**config.mk**
```make
export PLATFORM = ihp-sg13g2
export DESIGN_NAME = sig_driver
export DESIGN_NICKNAME = d
export VERILOG_FILES = /design/src/rtl/sig_driver.sv
export SDC_FILE = /design/constraint.sdc
export NUM_CORES = 1
export LEC_CHECK = 0
export ABC_AREA = 1
export BUFFER_PORTS_ARGS = -buffer_cell sg13g2_buf_2
export CORE_AREA = 35 35 98 101
export CTS_BUF_LIST = sg13g2_buf_4 sg13g2_buf_8 sg13g2_buf_16
export CTS_CLUSTER_DIAMETER = 40
export DETAILED_ROUTE_END_ITERATION = 16
export DIE_AREA = 0 0 133 136
export PLACE_DENSITY = 0.43
export SLEW_MARGIN = 25
export SYNTH_ARGS = -nofsm -noshare
export SYNTH_HDL_FRONTEND = slang
export SYNTH_SLANG_ARGS = --single-unit
```
**constraint.sdc**
```tcl
create_clock -name clock -period 1.6 [get_ports clock]
set_input_delay 0.24 -clock clock [delete_from_list [all_inputs] [get_ports clock]]
set_output_delay 0.24 -clock clock [all_outputs]
set_load 0.005 [all_outputs]
```
**src/rtl/sig_driver.sv**
```systemverilog
// Line driver: holds each accepted level for HOLD cycles and can emit one
// deliberate inverted pulse of 1..3 cycles, restoring the prior level after.
module sig_driver #(
  parameter int HOLD = 8
) (
  input  logic       clock,
  input  logic       reset,
  input  logic       data_in,
  input  logic       valid_in,
  output logic       ready_out,
  input  logic       glitch_req,
  input  logic [1:0] glitch_len,
  output logic       sig_out,
  output logic       busy
);

  typedef enum logic [1:0] {
    ST_IDLE   = 2'd0,
    ST_HOLD   = 2'd1,
    ST_GLITCH = 2'd2
  } state_t;

  localparam logic [3:0] HOLD_LAST = 4'(HOLD - 1);

  state_t     state_q, state_d;
  logic [3:0] cnt_q, cnt_d;
  logic       sig_q, sig_d;
  logic       saved_q, saved_d;

  assign ready_out = (state_q == ST_IDLE);
  assign busy      = ~ready_out;
  assign sig_out   = sig_q;

  always_comb begin
    state_d = state_q;
    cnt_d   = cnt_q;
    sig_d   = sig_q;
    saved_d = saved_q;
    case (state_q)
      ST_IDLE: begin
        // A level request wins; a coincident glitch request is dropped.
        if (valid_in) begin
          sig_d   = data_in;
          cnt_d   = HOLD_LAST;
          state_d = ST_HOLD;
        end else if (glitch_req) begin
          saved_d = sig_q;
          sig_d   = ~sig_q;
          cnt_d   = (glitch_len == 2'd0) ? 4'd0 : {2'b00, glitch_len - 2'd1};
          state_d = ST_GLITCH;
        end
      end
      ST_HOLD: begin
        if (cnt_q == 4'd0) begin
          state_d = ST_IDLE;
        end else begin
          cnt_d = cnt_q - 4'd1;
        end
      end
      ST_GLITCH: begin
        if (cnt_q == 4'd0) begin
          sig_d   = saved_q;
          state_d = ST_IDLE;
        end else begin
          cnt_d = cnt_q - 4'd1;
        end
      end
      default: begin
        state_d = ST_IDLE;
        cnt_d   = 4'd0;
      end
    endcase
  end

  always_ff @(posedge clock) begin
    if (!reset) begin
      state_q <= ST_IDLE;
      cnt_q   <= 4'd0;
      sig_q   <= 1'b0;
      saved_q <= 1'b0;
    end else begin
      state_q <= state_d;
      cnt_q   <= cnt_d;
      sig_q   <= sig_d;
      saved_q <= saved_d;
    end
  end

endmodule

```
==> reports/metrics.cfg, run 1 <==
[min_path]
worstHoldStart = reset
whs_path_depth = 3
hold_class = in2reg
whs_endpoint = cnt_q[1]

[logic_synthesis]
synth_ff_type = dfrbpq_1
synth.yosys.seq_area_share = 0.404
syn_area_um2 = 971
ys_types = 18
syn_inst = 78
ys_ff_latch = 8
avgSynthCellArea_um2 = 12.4
synth-warning-count = 1

[worst_setup_path]
worstPathMaxFanout = 6
cp.required_ns = 1.65
rrSetupSlack_ns = 0.66
cp.arrival_ns = 0.99
reg2reg_to = cnt_q[0]
start_kind = flop
r2r_start = state_q[1]
cp-end-kind = flop
worstSetupPathType = reg2reg
reg2regPathDepth = 6

[route]
metal4_length_um = 8
drt-total-wl_mm = 1.75
detail-route-antenna-nets = 0
wl_metal2_um = 878
drt-initial-drc-count = 10
wl_per_cell_um = 18.1
vias_per_cell = 4.82
vias = 468
wl_metal3_um = 866
drtPass1Iterations = 3
drc = 0

[global_routing]
antenna_found_initial = 0
grt_max_degree = 7
grt_pass1_vias = 501
overflow = 0
grt_use_total = 0.0139
grt_pass1_wl_mm = 2.72

[cells_and_area]
multiInputGateArea_um2 = 504
antennaDiodeCount = 0
nets = 106
drive_gt1_frac = 0.227
regArea_um2 = 392
n_fill_cell = 276
syn_to_final_growth_pct = 18.1

[cts]
cts_resized = 0
hold_buffers = 0
postCtsSetupBuffers = 0
cts.sinks = 8
ctsHtreeMaxLevel = 1
root_buffer = buf_4
worstSkewPairLatency_ns = 0.16
ctsLongestPathBuffers = 2
cts_tree = done
cts_buffers = 3
path_clk_slew_ns = 0.04

[sta]
period_needed_ns = 0.941
finalHoldViolations = 0
fin_hold_ws_ns = 0.273
drv_fanout = 0
fin_tns_setup_ns = 0
rsz0062_at_grt = false
fmax_ghz = 1.06
finalClockSkew_ns = 0.000296
setup_viol = 0
slew_viol_final = 0
fin_crit_sh = 0.588
tightest_slew_ns = 0.248
fin_ws_ns = 0.659
slew_headroom = 0.901

[floorplanning]
io_pins = 10
start_util = 0.255
core_area_um2 = 3800
die_y_um = 136
fp.dieArea_um2 = 18100
num_rows = 16
fp.dieW_um = 133
taps = 0

[placement]
port_buffers = 9
dp.final_hpwl_mm = 1.49
gp_congestion = 0.494
pre_cts_slack_ns = 0.625

[power]
p_leak_nw = 166
peakVddDrop_v = 0.00248
power.density_nw_per_um2 = 472

[status]
status = complete, no violations

[flow_run]
maxCapViolCount = 0

==> where the power goes <==
part	total, W	switching [W]	internal (W)
clock network	0.000114	0.0000456	0.0000685
registers	0.000309	0.0000112	0.000298
logic	0.000118	0.0000668	0.0000510
total	0.000542	0.000124	0.000418
==> registers in the layout, indices dropped and copies added (netlist names) <==
signal / cells
saved_q: 1
state_q: 2
sig_out: 1
cnt_q: 4
==> critical path, stage by stage, from the launching register on <==
cell and delay (ns):
dfrbpq_1 0.23, xor2_1 0.26, inv_2 0.08, nor2_2 0.07
nor2_2 0.06, nand2_1 0.05, nor2b_2 0.09
==> metrics by stage <==
step | instances | power (W) | instance area (um^2) | util
after floorplan | 85 | 0.000399 | 1020 | -
after global placement | 94 | 0.000435 | 1100 | 0.290
after detailed placement | 94 | 0.000432 | 1100 | 0.290
after CTS | 97 | 0.000552 | 1150 | 0.302
after global routing | 97 | 0.000575 | 1150 | 0.302
final | 97 | 0.000542 | 1150 | 0.302
==> cells by family (layout without fill, tap and decap cells) <==
logic type | Yosys count | in the layout | synth area share
buf+inv | 12 | 24 | 0.0692
xor+xnor | 3 | 3 | 0.0449
simple gates | 44 | 44 | 0.379
other cells | 1 | 8 | 0.00748
flops | 8 | 8 | 0.404
compound gates | 10 | 10 | 0.0953
==> layout by cell type (no fill, tap or decap) <==
| cell type | instances |
|---|---|
| a21oi_1 | 6 |
| a22oi_1 | 1 |
| buf_2 | 9 |
| buf_4 | 3 |
| dfrbpq_1 | 8 |
| inv_1 | 11 |
| inv_2 | 1 |
| nand2_1 | 20 |
| nand2_2 | 3 |
| nand2b_1 | 1 |
| nand3_1 | 3 |
| nor2_1 | 8 |
| nor2_2 | 4 |
| nor2b_1 | 2 |
| nor2b_2 | 2 |
| nor3_1 | 1 |
| o21ai_1 | 3 |
| tiehi | 8 |
| xnor2_1 | 2 |
| xor2_1 | 1 |
==> worst max path at each step <==
stage,to,start,slack (ns),depth (start not counted)
3_3_place_gp,cnt_q[0],valid_in,0.64,9
5_1_grt,cnt_q[0],state_q[1],0.57,8
4_1_cts,cnt_q[0],state_q[1],0.65,6
2_1_floorplan,cnt_q[0],state_q[1],0.76,6
6_report,cnt_q[0],state_q[1],0.66,6
3_5_place_dp,cnt_q[2],valid_in,0.62,9
==> final cells by class <==
cell class | instances | share of cell area
Tie cell | 8 | 0.0506
Multi-Input combinational cell | 57 | 0.440
Sequential cell | 8 | 0.342
Timing Repair Buffer | 9 | 0.0712
Inverter | 12 | 0.0585
Clock buffer | 3 | 0.0380
==> synth_stat cells, types with 2 or more instances <==
library cell,instances,area share
a21oi_1,6,0.056
dfrbpq_1,8,0.40
nor2b_1,2,0.019
nor2_2,4,0.045
xnor2_1,2,0.030
inv_1,11,0.062
nand2_2,3,0.034
nor2b_2,2,0.026
o21ai_1,3,0.028
nand2_1,20,0.15
nand3_1,3,0.028
nor2_1,8,0.060
==> per-layer routing <==
metal,part of all wire,GRT usage
Metal2,0.50,0.0302
Metal3,0.49,0.0258
Metal4,0.0046,0
Metal5,0,0
(Power assumes the default switching activity.)
==> run 2, diff against run 1 <==
--- a/config.mk
+++ b/config.mk
@@ -12,7 +12,7 @@
 export CTS_CLUSTER_DIAMETER = 40
 export DETAILED_ROUTE_END_ITERATION = 16
 export DIE_AREA = 0 0 133 136
-export PLACE_DENSITY = 0.43
+export PLACE_DENSITY = 0.45
 export SLEW_MARGIN = 25
 export SYNTH_ARGS = -nofsm -noshare
 export SYNTH_HDL_FRONTEND = slang
==> constraint.sdc (replaced) <==
create_clock -name clock -period 0.8 [get_ports clock]
set_input_delay 0.12 -clock clock [delete_from_list [all_inputs] [get_ports clock]]
set_output_delay 0.12 -clock clock [all_outputs]
set_load 0.005 [all_outputs]
==> run 2 against run 1 <==
Against the previous run:
- critical path type unchanged
- the flow now finishes with violations (setup timing)
- combinational power grew to 3.1 times the previous value
- non-clock buffer count grew 19
- sequential share of layout area decreased by 6.1 points
- critical endpoint unchanged
- register-to-register slack worse by 0.70 ns
- global-route usage increased by 0.18 points
==> reports/metrics.cfg, run 2 (synthesis gave the netlist of run 1 again) <==
[sta]
fin_ws_ns = -0.0390  ; -0.698 ns
tightest_slew_ns = 0.115  ; -0.133 ns
period_needed_ns = 0.839  ; -0.102 ns
slew_viol_final = 0  ; unchanged
fmax_ghz = 1.19  ; +12%
drv_fanout = 0  ; unchanged
finalHoldViolations = 0  ; unchanged
fin_hold_ws_ns = 0.155  ; -0.119 ns
finalClockSkew_ns = 0.00386  ; +0.00357 ns
rsz0062_at_grt = true
setup_viol = 6  ; +6
slew_headroom = 0.954  ; +0.0529
fin_crit_sh = 1.05  ; +0.461
fin_tns_setup_ns = -0.0885  ; -0.0885 ns

[cts]
cts_buffers = 3  ; unchanged
path_clk_slew_ns = 0.04  ; about the same
ctsLongestPathBuffers = 2  ; unchanged
cts_tree = done
ctsHtreeMaxLevel = 1  ; unchanged
hold_buffers = 0  ; unchanged
root_buffer = buf_4
cts.sinks = 8  ; unchanged
worstSkewPairLatency_ns = 0.17  ; about the same

[cells_and_area]
layout_common_cells = buf_1, nand2_1, inv_1
drive_gt1_frac = 0.376  ; +0.149
largest_reg_flops = 4  ; unchanged
syn_to_final_growth_pct = 45.6
mostFrequentLayoutCell = buf_1
utilization = 0.372  ; +0.0701
nets = 125  ; +18%
multiInputGateArea_um2 = 559  ; +11%
n_fill_cell = 267  ; -3.3%
antennaDiodeCount = 0  ; unchanged
largestRegisters = cnt_q (4), state_q (2)
top_register = cnt_q
instances_no_fill = 117  ; +21%
regArea_um2 = 397  ; +1.4%

[flow_run]
maxCapViolCount = 0  ; unchanged

[worst_setup_path]
startpoint = state_q[0]
worstPathMaxFanout = 3  ; -3
worstSetupPathType = reg2reg
r2r_start = state_q[0]
cp.arrival_ns = 0.89  ; -0.10 ns
cp.required_ns = 0.85  ; -0.80 ns
start_kind = flop
cp-end-kind = flop

[route]
drtPass1Iterations = 3  ; unchanged
drt-total-wl_mm = 2.07  ; +18%
drc = 0  ; unchanged
detail-route-antenna-nets = 0  ; unchanged
vias = 539  ; +15%
drt-initial-drc-count = 7  ; -3
vias_per_cell = 4.61  ; -4.5%
wl_per_cell_um = 17.7  ; -2.1%

[placement]
port_buffers = 9  ; unchanged
gp_congestion = 0.494  ; about the same
dp_cells = 109  ; +16%
dp.final_hpwl_mm = 1.65  ; +11%

[power]
peakVddDrop_v = 0.00423  ; +71%
p_leak_nw = 154  ; -7.5%
power_w = 0.00123  ; +130%
power.density_nw_per_um2 = 871  ; +84%

[floorplanning]
fp.dieArea_um2 = 18100  ; unchanged
fp.dieW_um = 133  ; unchanged
taps = 0  ; unchanged
die_y_um = 136  ; unchanged
num_rows = 16  ; unchanged
core_area_um2 = 3800  ; unchanged
start_util = 0.255  ; unchanged
io_pins = 10  ; unchanged

[global_routing]
overflow = 0  ; unchanged
grt_pass1_vias = 538  ; +7.4%
antenna_found_initial = 0  ; unchanged
grt_use_total = 0.0157  ; +0.00177
grt_pass1_wl_mm = 3.10  ; +14%
grt_max_degree = 7  ; unchanged

[min_path]
hold_class = in2reg
worstHoldStart = reset

[status]
status = complete, but fails checks
violations = setup timing

-- run 2: changes by cell type in the layout (fill, tap and decap cells not counted), sizes merged --
cell,delta
buf,+19
inv,+1
-- run 2: area by class of cell --
type	instances	share of cell area
Sequential cell	8	0.281
Multi-Input combinational cell	57	0.395
Clock buffer	3	0.0308
Tie cell	8	0.0411
Clock inverter	1	0.00385
Timing Repair Buffer	28	0.196
Inverter	12	0.0513
-- run 2: timing repair --
action                                  in CTS  in global routing
setup buffers                                0                  4
resized for setup                            4                 18
pin swaps                                    2                 11
endpoints found under the setup margin       7                 10
-- run 2: worst max-delay path, cell delays in order, from the launching register on --
cell and delay [ns]:
dfrbpq_2 0.20, xor2_1 0.14, buf_1 0.10, inv_2 0.03, nor2_2 0.05, nor2_2 0.05, nand2_1 0.04, nor2b_2 0.11
-- run 2: stage by stage --
| step | worst slack, ns | instance area, um^2 |
|---|---|---|
| 2_1_floorplan | -0.00693 | 1030 |
| 3_3_place_gp | -0.0404 | 1220 |
| 3_5_place_dp | -0.0392 | 1220 |
| 4_1_cts | -0.0442 | 1280 |
| 5_1_grt | -0.0937 | 1410 |
| 6_report | -0.0390 | 1410 |
-- run 2: layer usage --
metal,GRT usage,vias up,wire length (um)
Metal1,-,315,-
Metal2,0.0363,218,1100
Metal5,0,-,0
Metal3,0.0274,6,928
Metal4,0,0,37
-- run 2: where the power goes --
part | total [W] | switching (W) | internal (W)
logic | 0.000369 | 0.000186 | 0.000183
registers | 0.000617 | 0.0000166 | 0.000600
clock network | 0.000245 | 0.000104 | 0.000141
-- run 2: worst paths after layout --
path / to / slack [ns] / depth (start not counted)
min: cnt_q[1] / 0.15 / 3
max: cnt_q[0] / -0.04 / 7
min reg2reg: cnt_q[3] / 0.31 / 2
max reg2reg: cnt_q[0] / -0.04 / 7
==> run 3, diff against run 2 <==
--- a/config.mk
+++ b/config.mk
@@ -13,6 +13,7 @@
 export DETAILED_ROUTE_END_ITERATION = 16
 export DIE_AREA = 0 0 133 136
 export PLACE_DENSITY = 0.45
+export SKIP_LAST_GASP = 1
 export SLEW_MARGIN = 25
 export SYNTH_ARGS = -nofsm -noshare
 export SYNTH_HDL_FRONTEND = slang
==> run 3 against run 2 <==
Against the previous run:
- the run still ends with setup timing unresolved
- first-iteration DRC count grew 43%
- setup slack gained 0.00089 ns
- power grew 0.10%
- clock power is essentially flat
- via count grew 0.37%
- non-clock buffer count is the same
- sequential cell count is the same
- final cell count is the same
- utilization is essentially flat
- register-to-register slack is essentially flat
- sequential share of layout area is essentially flat
==> reports/metrics.cfg, run 3 (synthesis gave the netlist of run 1 again) <==
[floorplanning]
taps = 0  ; unchanged
fp.dieArea_um2 = 18100  ; unchanged
core_area_um2 = 3800  ; unchanged
io_pins = 10  ; unchanged
num_rows = 16  ; unchanged
fp.dieW_um = 133  ; unchanged
die_y_um = 136  ; unchanged
start_util = 0.255  ; unchanged

[global_routing]
use_metal2 = 0.0355  ; -0.000761
antenna_found_initial = 0  ; unchanged
grt_use_total = 0.0156  ; -0.000111
grt_use_metal3 = 0.0276  ; +0.000195
grt_pass1_wl_mm = 3.07  ; -0.71%
grt-busiest-layer = Metal2
grt_max_degree = 7  ; unchanged
grt_pass1_vias = 534  ; -0.74%
grt.metal4_usage = 0  ; unchanged
overflow = 0  ; unchanged

[cells_and_area]
largest_reg_flops = 4  ; unchanged
mostFrequentLayoutCell = buf_1
final_area_um2 = 1420  ; +0.13%
syn_to_final_growth_pct = 45.8
top_register = cnt_q
n_fill_cell = 264  ; -1.1%
instances_no_fill = 117  ; unchanged
antennaDiodeCount = 0  ; unchanged
layout_common_cells = buf_1, nand2_1, inv_1
drive_gt1_frac = 0.376  ; unchanged
largestRegisters = cnt_q (4), state_q (2)
nets = 125  ; unchanged

[route]
wl_per_cell_um = 17.6  ; -0.48%
drtPass1Iterations = 4  ; +1
drc = 0  ; unchanged
drt-initial-drc-count = 10  ; +3
detail-route-antenna-nets = 0  ; unchanged
vias = 541  ; +0.37%
drt-total-wl_mm = 2.06  ; -0.48%
vias_per_cell = 4.62  ; +0.37%

[sta]
setup_viol = 5  ; -1
tightest_slew_ns = 0.115  ; -0.000709 ns
finalClockSkew_ns = 0.00380  ; -0.0000648 ns
fin_ws_ns = -0.0382  ; +0.000888 ns
fmax_ghz = 1.19  ; +0.11%
slew_headroom = 0.954  ; about the same
drv_fanout = 0  ; unchanged
finalHoldViolations = 0  ; unchanged
rsz0062_at_grt = true
slew_viol_final = 0  ; unchanged
period_needed_ns = 0.838  ; -0.000888 ns
fin_crit_sh = 1.05  ; -0.00111

[cts]
root_buffer = buf_4
path_clk_slew_ns = 0.04  ; about the same
worstSkewPairLatency_ns = 0.17  ; about the same
cts.sinks = 8  ; unchanged
ctsHtreeMaxLevel = 1  ; unchanged
ctsLongestPathBuffers = 2  ; unchanged
cts_buffers = 3  ; unchanged
cts_tree = done

[worst_setup_path]
cp-end-kind = flop
worstPathMaxFanout = 3  ; unchanged
startpoint = state_q[0]
cp.required_ns = 0.85  ; about the same
r2r_start = state_q[0]
start_kind = flop
rrSetupSlack_ns = -0.04  ; about the same
reg2regPathDepth = 7  ; unchanged
worstSetupPathType = reg2reg
cp.arrival_ns = 0.88  ; about the same
reg2reg_to = cnt_q[0]

[power]
power_w = 0.00123  ; +0.10%
p_leak_nw = 154  ; +0.53%
peakVddDrop_v = 0.00423  ; about the same
power.density_nw_per_um2 = 871  ; about the same
p_int_w = 0.000925  ; about the same
switching_power_w = 0.000308  ; +0.31%
clkPwrFrac = 0.199  ; about the same
comb_power_share = 0.301  ; about the same
swShare = 0.250  ; +0.000522
seq_power_share = 0.500  ; about the same

[status]
status = complete, but fails checks
violations = setup timing

[placement]
placed_cell_area_um2 = 1220  ; unchanged
dp.final_hpwl_mm = 1.65  ; unchanged
gp_congestion = 0.494  ; unchanged
dp_cells = 109  ; unchanged
port_buffers = 9  ; unchanged

[min_path]
whs_endpoint = cnt_q[1]
worstHoldStart = reset
hold_class = in2reg
whs_path_depth = 3  ; unchanged

[flow_run]
maxCapViolCount = 0  ; unchanged

## run 3: changes by cell type in the layout (fill, tap and decap cells not counted)
cell,before,now
a21oi_2,2,3
a21oi_1,4,3
nor2_2,7,6
nor2_1,5,6
## run 3: metrics by stage
| stage | hold WS, ns | setup slack, ns | util | TNS, ns |
|---|---|---|---|---|
| final | 0.151 | -0.0382 | 0.372 | -0.0895 |
| after detailed placement | 0.296 | -0.0392 | 0.320 | -0.107 |
| after global routing | 0.162 | -0.0936 | 0.372 | -0.504 |
| after CTS | 0.154 | -0.0442 | 0.334 | -0.162 |
| after floorplan | 0.200 | -0.00693 | - | -0.00693 |
| after global placement | 0.292 | -0.0404 | 0.320 | -0.0947 |
## run 3: critical path, cell delays in order, from the launching register on
cell	delay, ns
dfrbpq_2	0.20
xor2_1	0.14
buf_1	0.10
inv_2	0.03
nor2_2	0.05
nor2_2	0.05
nand2_1	0.04
nor2b_2	0.11
## run 3: metal layers
metal   routed length [um]  vias to the layer above  share of wire
Metal1                   -                      314              -
Metal2                1090                      217           0.53
Metal3                 925                       10           0.45
Metal4                  44                        0          0.021
Metal5                   0                        -              0
## run 3: power groups by stage
stage                     clock, W  combinational (W)  sequential, W
after floorplan                  0           0.000179       0.000623
after global placement           0           0.000285       0.000620
after detailed placement         0           0.000287       0.000620
after CTS                 0.000256           0.000291       0.000614
after global routing      0.000267           0.000409       0.000619
final                     0.000245           0.000371       0.000616
## run 3: how the worst max path moves through the flow
stage / to / slack [ns] / depth (start not counted)
5_1_grt: cnt_q[0] / -0.09 / 7
4_1_cts: cnt_q[0] / -0.04 / 7
2_1_floorplan: cnt_q[0] / -0.007 / 6
3_3_place_gp: cnt_q[0] / -0.04 / 7
3_5_place_dp: cnt_q[0] / -0.04 / 7
6_report: cnt_q[0] / -0.04 / 7
## run 3: cell type report
cell class                      count  area [um^2]  share of cell area
Sequential cell                     8          397               0.281
Tie cell                            8         58.1              0.0410
Timing Repair Buffer               28          278               0.196
Inverter                           12         72.6              0.0513
Clock inverter                      1         5.44             0.00385
Clock buffer                        3         43.5              0.0308
Multi-Input combinational cell     57          561               0.396
## run 3: timing repair
action | CTS | global route
setup buffers | 0 | 4
hold endpoints to repair | 0 | 0
gates resized for setup | 2 | 20
pin swaps | 2 | 10
hold buffers | 0 | 0
endpoints found under the setup margin | 7 | 10
